**config.mk**
```make
export PLATFORM = asap7
export DESIGN_NAME = k12a_spi_slave
export DESIGN_NICKNAME = d
export VERILOG_FILES = /design/src/rtl/k12a_spi_slave.sv
export SDC_FILE = /design/constraint.sdc
export NUM_CORES = 1
export LEC_CHECK = 0
export BUFFER_PORTS_ARGS = -buffer_cell BUFx2_ASAP7_75t_R
export CORE_MARGIN = 0.5
export CORE_UTILIZATION = 58
export CORNER = TC
export CTS_CLUSTER_SIZE = 30
export DETAILED_ROUTE_END_ITERATION = 16
export GPL_ROUTABILITY_DRIVEN = 0
export HOLD_SLACK_MARGIN = 10.0
export PLACE_DENSITY = 0.91
export SYNTH_ARGS = -nofsm -noshare
export SYNTH_HDL_FRONTEND = slang
export SYNTH_SLANG_ARGS = --single-unit
```
**constraint.sdc**
```tcl
# times in ps, capacitances in fF
create_clock -name cpu_clock -period 340 [get_ports cpu_clock]
set_clock_uncertainty 5 [all_clocks]
set_input_delay 68 -clock cpu_clock [delete_from_list [all_inputs] [get_ports cpu_clock]]
set_output_delay 68 -clock cpu_clock [all_outputs]
set_load 10 [all_outputs]
```
**src/rtl/k12a_spi_slave.sv**
```systemverilog
// k12a_spi_slave: SPI mode-0 responder, pins oversampled in the cpu_clock domain,
// with single-entry transmit/receive holding registers and ready/valid handshakes.
module k12a_spi_slave #(
   parameter int         SYNC_STAGES = 2,
   parameter logic [7:0] IDLE_BYTE   = 8'hFF
) (
   input  logic       cpu_clock,
   input  logic       reset_n,
   input  logic       spi_sck,
   input  logic       spi_cs_n,
   input  logic       spi_mosi,
   output logic       spi_miso,
   input  logic [7:0] tx_data,
   input  logic       tx_load,
   output logic       tx_ready,
   output logic [7:0] rx_data,
   output logic       rx_valid,
   input  logic       rx_ack,
   output logic       overrun,
   output logic       busy
);
   localparam int NS = (SYNC_STAGES < 2) ? 2 : SYNC_STAGES;

   typedef enum logic {IDLE, ACTIVE} state_t;

   state_t          state, state_nxt;
   logic [NS-1:0]   sck_sync, mosi_sync, cs_sync;
   logic            sck_prev, cs_prev;
   logic            sck_s, mosi_s, cs_s;
   logic            sck_rise, sck_fall, cs_rise, cs_fall;
   logic            start, stop, rise_ev, fall_ev, byte_done, reload, take, tx_accept;
   logic [2:0]      bit_cnt;
   logic [7:0]      rx_shift, tx_shift, tx_buf, rx_byte;
   logic            tx_full;

   // chip select chain resets to the deasserted level so reset release never looks like a select
   always_ff @(posedge cpu_clock or negedge reset_n)
      if (!reset_n) begin
         sck_sync  <= '0;
         mosi_sync <= '0;
         cs_sync   <= '1;
         sck_prev  <= 1'b0;
         cs_prev   <= 1'b1;
      end else begin
         sck_sync  <= {sck_sync[NS-2:0], spi_sck};
         mosi_sync <= {mosi_sync[NS-2:0], spi_mosi};
         cs_sync   <= {cs_sync[NS-2:0], spi_cs_n};
         sck_prev  <= sck_s;
         cs_prev   <= cs_s;
      end

   assign sck_s    = sck_sync[NS-1];
   assign mosi_s   = mosi_sync[NS-1];
   assign cs_s     = cs_sync[NS-1];
   assign sck_rise = sck_s & ~sck_prev;
   assign sck_fall = ~sck_s & sck_prev;
   assign cs_fall  = ~cs_s & cs_prev;
   assign cs_rise  = cs_s & ~cs_prev;

   always_ff @(posedge cpu_clock or negedge reset_n)
      if (!reset_n) state <= IDLE;
      else          state <= state_nxt;

   always_comb begin
      state_nxt = state;
      start     = 1'b0;
      stop      = 1'b0;
      rise_ev   = 1'b0;
      fall_ev   = 1'b0;
      if (state == IDLE) begin
         start     = cs_fall;
         state_nxt = cs_fall ? ACTIVE : IDLE;
      end else begin
         stop      = cs_rise;
         rise_ev   = sck_rise & ~cs_rise;
         fall_ev   = sck_fall & ~cs_rise;
         state_nxt = cs_rise ? IDLE : ACTIVE;
      end
   end

   assign byte_done = rise_ev & (bit_cnt == 3'd7);
   assign reload    = start | (fall_ev & (bit_cnt == 3'd0));
   assign take      = reload & tx_full;
   // a load arriving as the buffer drains is accepted behind the outgoing byte
   assign tx_accept = tx_load & (~tx_full | take);
   assign rx_byte   = {rx_shift[6:0], mosi_s};

   always_ff @(posedge cpu_clock or negedge reset_n)
      if (!reset_n) begin
         bit_cnt  <= '0;
         rx_shift <= '0;
         tx_shift <= '0;
         tx_buf   <= '0;
         tx_full  <= 1'b0;
         rx_data  <= '0;
         rx_valid <= 1'b0;
         overrun  <= 1'b0;
      end else begin
         bit_cnt  <= (start | stop) ? 3'd0 : rise_ev ? bit_cnt + 3'd1 : bit_cnt;
         rx_shift <= (start | stop) ? 8'h00 : rise_ev ? rx_byte : rx_shift;
         tx_shift <= reload ? (tx_full ? tx_buf : IDLE_BYTE) : fall_ev ? {tx_shift[6:0], 1'b0} : tx_shift;
         tx_buf   <= tx_accept ? tx_data : tx_buf;
         tx_full  <= tx_accept | (tx_full & ~take);
         rx_data  <= byte_done ? rx_byte : rx_data;
         rx_valid <= byte_done | (rx_valid & ~rx_ack);
         overrun  <= ~rx_ack & (overrun | (byte_done & rx_valid));
      end

   assign spi_miso = (state == ACTIVE) & tx_shift[7];
   assign busy     = (state == ACTIVE);
   assign tx_ready = ~tx_full;
endmodule

```
Yosys cells after proc, flatten, opt, wreduce, memory -nomap -nowiden
Index checks and enable logic that the tools add are counted.
{"block": "totals", "inputBits": 15, "register_bits": 46}
{"block": "op_classes", "bitwise_logic": 29, "add_sub_neg": 1, "eq_ne": 1, "mux": 14, "reduce_logical": 3}
{"cell": "$mux W8", "count": 3}
{"cell": "$and A1 B1 Y1", "count": 15}
{"cell": "$mux W7", "count": 2}
{"cell": "$not A1 Y1", "count": 8}
{"cell": "$mux W1", "count": 7}
{"cell": "$mux W3", "count": 2}
{"cell": "$or A1 B1 Y1", "count": 6}
{"cell": "$reduce_bool A2 Y1", "count": 2}
{"cell": "$add A3 B1 Y3 const B", "count": 1}
{"cell": "$eq A3 B3 Y1 const B", "count": 1}
{"cell": "$logic_not A3 Y1", "count": 1}

Depth between registers and ports, before layout
Gate-level depths: netlist (run 1).
{"block": "logic_depth", "word_depth": 11, "ltp_mapped": 7}

Least setup slack after synthesis (run 1)
No wires, ideal clock.
{"block": "synth_timing", "path_type": "register to register", "start": "register tx_full", "end": "register tx_buf[5]", "path_stages_with_launch": 8, "path_buffers": 2, "setup_time_ps": 18.8, "arrival_time_ps": 278.3, "required_time_ps": 316.2, "synth_period_minus_slack_ps": 302.1, "path_slack_ps": 37.9, "cell_sequence": "DFFASRHQNx1 > BUFx3 > NAND2x1 > OA31x2 > OA31x2 > BUFx12f > NAND2x2 > OA21x2"}
{"block": "synth_via", "elab_chain_cells": 3}
{"item": "start, declared", "line_no": "34", "text": "logic tx_full;"}
{"item": "start signal, assigned", "line_no": "103", "text": "tx_full <= tx_accept | (tx_full & ~take);"}
{"item": "$and A1 B1 Y1 or $not A1 Y1 (tied branches)", "line_no": "83, 85"}
{"item": "$or A1 B1 Y1 (*)", "line_no": "85", "text": "assign tx_accept = tx_load & (~tx_full | take);"}
{"item": "$and A1 B1 Y1 (*)", "line_no": "85"}
{"item": "end signal, assigned", "line_no": "102", "text": "tx_buf <= tx_accept ? tx_data : tx_buf;"}
{"item": "end, declared", "line_no": "33", "text": "logic [7:0] rx_shift, tx_shift, tx_buf, rx_byte;"}
Mark *: on every way between the ends. The rest lies on a longest branch, timed or not.
A chain may end at the register's enable or synchronous reset.

Final worst setup path (run 1)
{"block": "layout_timing", "start": "register cs_sync[1]", "end": "register tx_buf[3]"}
{"block": "layout_via", "elab_chain_cells": 9}
{"item": "start, declared", "line_no": "27", "text": "logic [NS-1:0] sck_sync, mosi_sync, cs_sync;"}
{"item": "start signal, assigned", "line_no": "47", "text": "cs_sync <= {cs_sync[NS-2:0], spi_cs_n};"}
{"item": "$and A1 B1 Y1", "line_no": "58", "text": "assign cs_rise = cs_s & ~cs_prev;"}
{"item": "$not A1 Y1", "line_no": "76", "text": "fall_ev = sck_fall & ~cs_rise;"}
{"item": "$and A1 B1 Y1", "line_no": "76"}
{"item": "$mux W1", "line_no": "70", "text": "if (state == IDLE) begin"}
{"item": "$and A1 B1 Y1", "line_no": "82", "text": "assign reload = start | (fall_ev & (bit_cnt == 3'd0));"}
{"item": "$or A1 B1 Y1 (*)", "line_no": "82"}
{"item": "$and A1 B1 Y1 (*)", "line_no": "83", "text": "assign take = reload & tx_full;"}
{"item": "$or A1 B1 Y1 (*)", "line_no": "85"}
{"item": "$and A1 B1 Y1 (*)", "line_no": "85"}
Marks and branches as above.

==> results of run 1 <==
cells in the mapped netlist (2+ instances only):
| library cell | number |
|---|---|
| DFFASRHQNx1 | 46 |
| INVx1 | 34 |
| NAND2x1 | 19 |
| OA21x2 | 18 |
| OR3x1 | 12 |
| OA211x2 | 8 |
| AO21x2 | 7 |
| OAI22x1 | 7 |
| OAI21x1 | 5 |
| AO21x1 | 4 |
| BUFx3 | 3 |
| BUFx6f | 3 |
| NOR2x1 | 3 |
| AND4x1 | 2 |
| INVx2 | 2 |
| NAND2x2 | 2 |
| OA31x2 | 2 |
| OR2x2 | 2 |
registers in the layout (all words and copies together) (netlist names):
| name | flops |
|---|---|
| cs_sync | 2 |
| rx_shift | 7 |
| rx_data | 8 |
| sck_sync | 2 |
| rx_valid | 1 |
| bit_cnt | 3 |
| tx_full | 1 |
| overrun | 1 |
| tx_buf | 8 |
| mosi_sync | 2 |
| busy | 1 |
| tx_shift | 8 |
| sck_prev | 1 |
| cs_prev | 1 |
final cells by class:
cell class / instances / area share
timing repair buffer: 34 / 0.0691
inverter: 38 / 0.0491
tap: 52 / 0.0415
sequential: 46 / 0.477
multi-input combinational: 97 / 0.287
tie: 46 / 0.0551
clock buffer: 7 / 0.0212
layout by cell type (no fill, tap or decap), types with 2 or more instances in the layout:
master,netlist,layout
OR3x1,12,12
DFFASRHQNx1,46,46
OA211x2,8,8
OA21x2,18,18
OAI21x1,5,5
INVx2,2,2
AND4x1,2,2
BUFx2,1,36
AO21x1,4,4
NAND2x2,2,2
INVx1,34,34
NAND2x1,19,19
BUFx3,3,3
NOR2x1,3,3
OAI22x1,7,7
OR2x2,2,2
OA31x2,2,2
BUFx10,0,2
AO21x2,7,7
TIEHIx1,1,46
kinds of logic (layout without fill, tap and decap cells):
group | Yosys count | in the layout | share of synthesized area
AND/OR/NAND/NOR | 42 | 42 | 0.131
AO/OA/AOI/OAI | 55 | 55 | 0.208
buffers and inverters | 47 | 79 | 0.0953
other | 1 | 46 | 0.00142
flip-flops | 46 | 46 | 0.564
critical path, delay by kind of cell (launching register included):
| kind | cells | cell delay (ps) |
|---|---|---|
| compound gates | 3 | 177 |
| flops | 1 | 88 |
| buf+inv | 1 | 19 |
power groups by stage:
| stage | logic, mW | registers (mW) | clock network (mW) |
|---|---|---|---|
| 4_1_cts | 0.105 | 0.177 | 0.0883 |
| 3_5_place_dp | 0.104 | 0.181 | 0 |
| 2_1_floorplan | 0.0970 | 0.178 | 0 |
| 5_1_grt | 0.110 | 0.178 | 0.0925 |
| 3_3_place_gp | 0.102 | 0.181 | 0 |
| 6_report | 0.105 | 0.177 | 0.0869 |
worst min path at each step:
stage | cells past startpoint | end
6_report | 2 | mosi_sync[0]$_DFF_PN0_
4_1_cts | 2 | mosi_sync[0]$_DFF_PN0_
3_3_place_gp | 1 | sck_sync[1]$_DFF_PN0_
3_5_place_dp | 1 | mosi_sync[1]$_DFF_PN0_
5_1_grt | 2 | mosi_sync[0]$_DFF_PN0_
2_1_floorplan | 0 | cs_prev$_DFF_PN1_
what timing repair did:
action                                 in CTS  in global routing
endpoints found under the hold margin       4                  0
resized for setup                           0                  0
hold buffers                                4                  0
through the flow:
stage | utilization | instances | setup WS, ps
after floorplan | - | 236 | 37.9
after global placement | 0.698 | 309 | 45.5
after detailed placement | 0.698 | 309 | 39.8
after CTS | 0.719 | 320 | 30.8
after global routing | 0.719 | 320 | 21.5
final | 0.719 | 320 | 29.0
layer usage:
layer	part of all wire	vias to the layer above	wire [um]
M6	0	0	0
M7	0	-	0
M3	0.47	107	201
M5	0.035	0	15
M1	-	728	-
M4	0.096	23	41
M2	0.40	990	169
==> results.md, run 1 <==
* Clock power share at 0.236
* Reg-to-reg startpoint: cs_sync[1]$_DFF_PN1_
* Outcome: complete, no violations
* Critical Path Source: cs_sync[1]$_DFF_PN1_
* Rel. slew slack at 0.611
* Multi-input logic area at ~10 um2
* Via count at roughly 1800
* GR peak layer: M2
* # rows at 26
* Startpoint type of the worst setup path: flip-flop
* Sequential power share at 0.480
* First-pass GRT wire length at ~700 um
* RSZ-0062 raised after global routing: false
* Crit end category: flip-flop
* Number of vias per cell at ~5.8
* Max Slew Vio Count at 0
* Io pins at 28
* Cell area after synthesis at slightly above 30 um2
* Post-CTS Setup Bufs at 0
* Total gr overflow at 0
* Pwr/cell area at roughly 10000 mW/mm2
* Core footprint at 50.8 um2
* Top-area cell type share of the netlist area at 0.564
* CP Max Fanout at 16
* Die area at 68.9 um2
* Largest area contributor in the netlist: DFFASRHQNx1
* Switching pwr at 121 uW
* Root Buffer: BUFx2
* Clk buf depth at 2
* # port buffers at 27
* Cells on worst reg2reg path at 4
* DP HPWL at between 300 and 400 um
* Critical-path cell list: INVx5 > AO21x1 > OA31x2 > OA21x2
* Commonest register cell after synthesis: DFFASRHQNx1
* Max VDD drop at 3050 uV
* Kind of critical path: reg2reg
* Number of synthesis warnings at 1
* Actual slew at the worst max-slew pin at 125 ps
* Max incr delay on CP at 88 ps
* All-Layer GR Usage at 0.0815
* Slowest cell on the critical path: DFFASRHQNx1
* R2R Setup Slk at 29 ps
* Fillers at 270
* Area growth from synthesis to layout at 18.2%
* Reg area at 17.4 um2
* CTS tree: done
* Design area at roughly 37 um2
* TritonCTS Buffers at 5
* Final setup vio count at 0
* Initial Util at 0.608
* Drt pass-1 iters at 3
* DR iter-0 viols at 42
* Tcrit/Tclk final at 0.915
* Mean post-synth cell area at around 0.16 um2
* Distinct cells, synth at 30
* Yosys reg bits at 46
* Synth top area cells: DFFASRHQNx1 56%, OA21x2 5.9%, NAND2x1 5.4%, INVx1 4.8%, OR3x1 3.4%
* CTS sink count at between 40 and 50
* Hold WC Path Type: in2reg
* Ant diodes at 0
* M4 usage at 0.0239
* Worst setup endpoint: tx_buf[3]$_DFFE_PN0P_
* M3 Use GR at 0.136
* Largest net degree at the start of global routing at 29
* Hold Violations, Final at 0
* Hold path start: spi_mosi
* Max Cap Viol at 0
* Die height at 8.30 um
* Seq/Total Area, Yosys at 0.564
* DIE WIDTH at 8.30 um
* Worst reg2reg endpoint: tx_buf[3]$_DFFE_PN0P_
* Leakage at 23.3 nW
* Routed WL per cell at 1.33 um
* H-tree depth at 2
* Fin Setup TNS at 0 ps
* DRC viols at 0
* Arrival @ worst endpoint at 344 ps
* Antenna-violating nets left at 0
* Switch share at 0.327
* Internal power at 248 uW
* Wirelength, routed at 427 um
* Clock latency on the worst-skew pair at 55 ps
* Overall power at roughly 370 uW
* Vias in the first global route at 1614
* Synth Instances at 191
* Fin crit period at 311 ps
* Post-synth ARST share at 1.00
* Global-route M2 utilization at 0.219
* Nets at 283
* Layout cell share with drive strength beyond 1 at 0.325
* Logic pwr share at 0.285
* Worst hold margin at 18.2 ps
* Max Fclk at 3220 MHz
* Worst path required time at between 300 and 400 ps
* Post-DP Area at 35.5 um2
* Worst-path clk slew at 38 ps
No activity file was read; power rests on OpenSTA's default activity.
==> run 2: changes to the inputs <==
Settings changed: REMOVE_ABC_BUFFERS from default to 1.
==> results.md, run 2 (synthesis gave the netlist of run 1 again) <==
* R2R Setup Slk at 34 ps
* Ant diodes at 0
* Slowest cell on the critical path: DFFASRHQNx1
* Largest regs: rx_data x8, tx_buf x8, tx_shift x8
* Actual slew at the worst max-slew pin at 99.1 ps
* Vias in the first global route at approximately 1700
* Crit end category: flip-flop
* Largest net degree at the start of global routing at 21
* Nets at ~290
* Max VDD drop at between 2000 and 3000 uV
* DIE WIDTH at 8.30 um
* Critical-path cell list: INVx5 > AO21x1 > OA31x2 > OA21x2
* Design area at ~37 um2
* Hold Path Depth at 2
* RSZ-0062 raised after global routing: false
* Max Cap Viol at 0
* Startpoint type of the worst setup path: flip-flop
* All-Layer GR Usage at 0.0817
* Worst reg2reg endpoint: tx_buf[6]$_DFFE_PN0P_
* Fin Setup TNS at 0 ps
* Via count at approximately 1900
* Worst-path clk slew at 43 ps
* DP HPWL at 307 um
* # rows at 26
* Die area at between 60 and 70 um2
* Hold path start: spi_cs_n
* Internal power at ~240 uW
* Area growth from synthesis to layout at 18.7%
* Hold WC Path Type: in2reg
* Leakage at 23.4 nW
* Worst path required time at 380 ps
* DRC viols at 0
* Logic pwr share at 0.289
* Root Buffer: BUFx2
* Worst Setup Slack, final at 34.4 ps
* Sequential power share at 0.484
* Switching pwr at 126 uW
* Routed WL per cell at 1.28 um
* Most frequent cells in the layout: 46 x DFFASRHQNx1, 46 x TIEHIx1, 37 x BUFx2, 34 x INVx1, 19 x NAND2x1
* Arrival @ worst endpoint at around 350 ps
* Wirelength, routed at 414 um
* Clock latency on the worst-skew pair at 56 ps
* # port buffers at 27
* Max Fclk at 3270 MHz
* Switch share at 0.344
* CTS tree: done
* Hold path endpoint: cs_sync[0]$_DFF_PN1_
* Total gr overflow at 0
* Final setup vio count at 0
* Layout cell share with drive strength beyond 1 at 0.332
* Antenna-violating nets left at 0
* DR iter-0 viols at 34
* TritonCTS Buffers at 5
* Clk buf depth at 2
* Post_cts resized at 0
* Core footprint at a little over 50 um2
* Pre-CTS setup slack at 42.2 ps
* Reg-to-reg startpoint: cs_sync[1]$_DFF_PN1_
* CP Max Fanout at 16
* Post-DP Area at about 36 um2
* Initial Util at 0.608
* Clock power share at 0.228
* Kind of critical path: reg2reg
* Die height at 8.30 um
* Overall power at 365 uW
* Outcome: complete, no violations
* Drt pass-1 iters at 4
* Hold Violations, Final at 0
* Cells on worst reg2reg path at 4
* Pwr/cell area at 9940 mW/mm2
* H-tree depth at 2
* First-pass GRT wire length at 702 um
* Max Slew Vio Count at 0
* Max incr delay on CP at 90 ps
* Tcrit/Tclk final at 0.899
* Fin crit period at about 310 ps
* Number of vias per cell at 5.78
* Finished Core Util at 0.722
* CTS sink count at 46
* Rel. slew slack at 0.690
* Fillers at 259
* Io pins at 28
-- run 2: changes by cell type in the layout (fill, tap and decap cells not counted) --
cell | previous run | this run
BUFx2 | 36 | 37
INVx3 | 0 | 1
INVx6 | 0 | 1
BUFx3 | 3 | 4
BUFx10 | 2 | 1
-- run 2: cell type report --
cell class | instances | area (um2) | share of cell area
Clock buffer | 6 | 0.569 | 0.0155
Clock inverter | 2 | 0.190 | 0.00517
Inverter | 38 | 1.79 | 0.0489
Multi-Input combinational cell | 97 | 10.5 | 0.285
Sequential cell | 46 | 17.4 | 0.476
Tap cell | 52 | 1.52 | 0.0414
Tie cell | 46 | 2.01 | 0.0549
Timing Repair Buffer | 36 | 2.68 | 0.0732
-- run 2: how the worst max path moves through the flow --
stage | startpoint | endpoint | slack [ps] | depth (start not counted)
2_1_floorplan | tx_full$_DFF_PN0_ | tx_buf[0]$_DFFE_PN0P_ | 43 | 4
3_3_place_gp | cs_sync[1]$_DFF_PN1_ | tx_buf[1]$_DFFE_PN0P_ | 46 | 4
3_5_place_dp | cs_sync[1]$_DFF_PN1_ | tx_buf[1]$_DFFE_PN0P_ | 42 | 4
4_1_cts | cs_sync[1]$_DFF_PN1_ | tx_buf[1]$_DFFE_PN0P_ | 38 | 4
5_1_grt | cs_sync[1]$_DFF_PN1_ | tx_buf[0]$_DFFE_PN0P_ | 28 | 4
6_report | cs_sync[1]$_DFF_PN1_ | tx_buf[6]$_DFFE_PN0P_ | 34 | 4
-- run 2: metal layers --
metal,wire length (um),share of wire,global-route usage
M7,0,0,0
M2,161,0.39,0.194
M4,32,0.077,0.0263
M6,0,0,0
M3,208,0.50,0.157
M5,11,0.027,0.0262
-- run 2: through the flow --
stage / hold WS [ps] / std cells
finish: 15.6 / 323
floorplan: 36.3 / 227
global placement: 41.8 / 310
detailed placement: 41.9 / 310
CTS: 14.6 / 323
global route: 11.0 / 323
-- run 2: power groups by stage --
stage	Clock, mW	Sequential (mW)	Combinational, mW
after floorplan	0	0.181	0.0859
after detailed placement	0	0.181	0.104
after global routing	0.0886	0.178	0.110
after global placement	0	0.180	0.102
final	0.0830	0.176	0.105
after CTS	0.0839	0.176	0.105
-- run 2: timing repair --
action	in CTS	in global routing
hold buffers	5	0
setup buffers	0	0
endpoints found under the hold margin	14	0
-- run 2: critical path, delay by kind of cell, from the launching register on --
family / cells / cell delay [ps]
buffers and inverters: 1 / 19
DFF: 1 / 90
AOI/OAI and AO/OA: 3 / 175
==> run 3: changes to the inputs <==
Settings changed: CORE_UTILIZATION 58 to 62, PLACE_DENSITY 0.91 to 0.95.
Clock period 340 ps to 387 ps, I/O delays scaled along.
==> results.md, run 3 (synthesis gave the netlist of run 1 again) <==
* DP HPWL at 338 um
* Wirelength, routed at 449 um
* Antenna-violating nets left at 0
* R2R Setup Slk at 74 ps
* Largest net degree at the start of global routing at 31
* Crit end category: flip-flop
* Slowest cell on the critical path: DFFASRHQNx1
* Max incr delay on CP at 90 ps
* Startpoint type of the worst setup path: flip-flop
* Most frequent cells in the layout: 46 x DFFASRHQNx1, 46 x TIEHIx1, 35 x BUFx2, 34 x INVx1, 19 x NAND2x1
* Switch share at 0.331
* Fin cells at 315
* First-pass GRT wire length at 766 um
* Die height at roughly 8.1 um
* Max Fclk at around 3200 MHz
* H-tree depth at 2
* Tcrit/Tclk final at 0.808
* Largest regs: rx_data x8, tx_buf x8, tx_shift x8
* Total gr overflow at 0
* Max Slew Vio Count at 0
* Internal power at 217 uW
* Worst-path clk slew at just under 40 ps
* Fin Setup TNS at 0 ps
* Nets at 280
* Design area at between 30 and 40 um2
* Worst Setup Slack, final at 74.2 ps
* Max VDD drop at 2210 uV
* Post-CTS Setup Bufs at 0
* CP Max Fanout at 16
* Max Cap Viol at 0
* Leakage at between 20 and 25 nW
* Hold Violations, Final at 0
* Ant diodes at 0
* RSZ-0062 raised after global routing: false
* DRC viols at 0
* TritonCTS Buffers at 5
* Overall power at ~320 uW
* Clock latency on the worst-skew pair at around 56 ps
* Actual slew at the worst max-slew pin at 138 ps
* Vias in the first global route at approximately 1800
* Arrival @ worst endpoint at 347 ps
* Io pins at 28
* Pre-CTS setup slack at between 80 and 90 ps
* Layout cell share with drive strength beyond 1 at 0.317
* Clk buf depth at 2
* Area growth from synthesis to layout at 17.2%
* Logic pwr share at 0.283
* Via count at 1889
* Final setup vio count at 0
* Die area at about 65 um2
* DIE WIDTH at 8.06 um
* Sequential power share at 0.482
* DR iter-0 viols at 29
* Core footprint at 47.0 um2
* Post-DP Area at about 35 um2
* Critical-path cell list: INVx5 > AO21x1 > OA31x2 > OA21x2
* Clock power share at 0.235
* Pwr/cell area at 8960 mW/mm2
* Worst path required time at 421 ps
* All-Layer GR Usage at 0.0938
* Number of vias per cell at 6.00
* # rows at 25
* Drt pass-1 iters at 2
* CTS sink count at 46
* # port buffers at 27
* Initial Util at 0.657
* Fin crit period at around 310 ps
* Root Buffer: BUFx2
* Switching pwr at between 100 and 150 uW
* Placed cells at approximately 300
* Outcome: complete, no violations
* Rel. slew slack at 0.567
* CTS tree: done
* Kind of critical path: reg2reg
* Hold WC Path Type: in2reg
* Routed WL per cell at between 1 and 1.5 um
-- run 3: timing repair --
item / 4_1_cts / 5_1_grt
resized for setup: 0 / 0
hold endpoints to repair: 3 / 0
hold buffers: 3 / 0
setup endpoints to repair: 0 / 0
-- run 3: power by group through the flow --
stage	combinational, mW	sequential, mW	clock, mW
floorplan	0.0755	0.159	0
global placement	0.0882	0.160	0
detailed placement	0.0907	0.160	0
CTS	0.0915	0.156	0.0769
global route	0.0962	0.158	0.0796
finish	0.0918	0.157	0.0762
-- run 3: final cells by class --
class / count / area (um2)
Timing Repair Buffer: 31 / 2.27
Fill cell: 239 / 10.8
Clock buffer: 7 / 0.773
Inverter: 38 / 1.79
Tie cell: 46 / 2.01
Tap cell: 50 / 1.46
Multi-Input combinational cell: 97 / 10.5
Sequential cell: 46 / 17.4
-- run 3: through the flow --
stage | util | hold WS, ps
2_1_floorplan | - | 41.6
4_1_cts | 0.770 | 21.8
3_5_place_dp | 0.749 | 42.6
5_1_grt | 0.770 | 18.7
3_3_place_gp | 0.749 | 42.0
6_report | 0.770 | 22.1
-- run 3: path summary, 6_finish.rpt --
check,startpoint,endpoint,depth (start not counted)
worst max-delay path,cs_sync[1]$_DFF_PN1_,tx_buf[6]$_DFFE_PN0P_,4
worst min-delay path,rx_ack,rx_valid$_DFF_PN0_,2
worst max register to register,cs_sync[1]$_DFF_PN1_,tx_buf[6]$_DFFE_PN0P_,4
worst min register to register,mosi_sync[0]$_DFF_PN0_,mosi_sync[1]$_DFF_PN0_,1
max in group asynchronous,reset_n,tx_shift[4]$_DFFE_PN0P_,2
min in group asynchronous,reset_n,busy$_DFF_PN0_,1
-- run 3: routing by layer --
| layer | wire [um] | vias to the layer above | global-route usage | share of wire |
|---|---|---|---|---|
| M5 | 12 | 0 | 0.0324 | 0.027 |
| M7 | 0 | - | 0 | 0 |
| M1 | - | 722 | - | - |
| M3 | 237 | 110 | 0.189 | 0.53 |
| M2 | 156 | 1038 | 0.208 | 0.35 |
| M6 | 0 | 0 | 0 | 0 |
| M4 | 42 | 19 | 0.0322 | 0.094 |
-- run 3: worst max-delay path, delay by kind of cell (launching register included) --
family	cells	cell delay (ps)
compound gates	3	176
flops	1	90
buf+inv	1	19
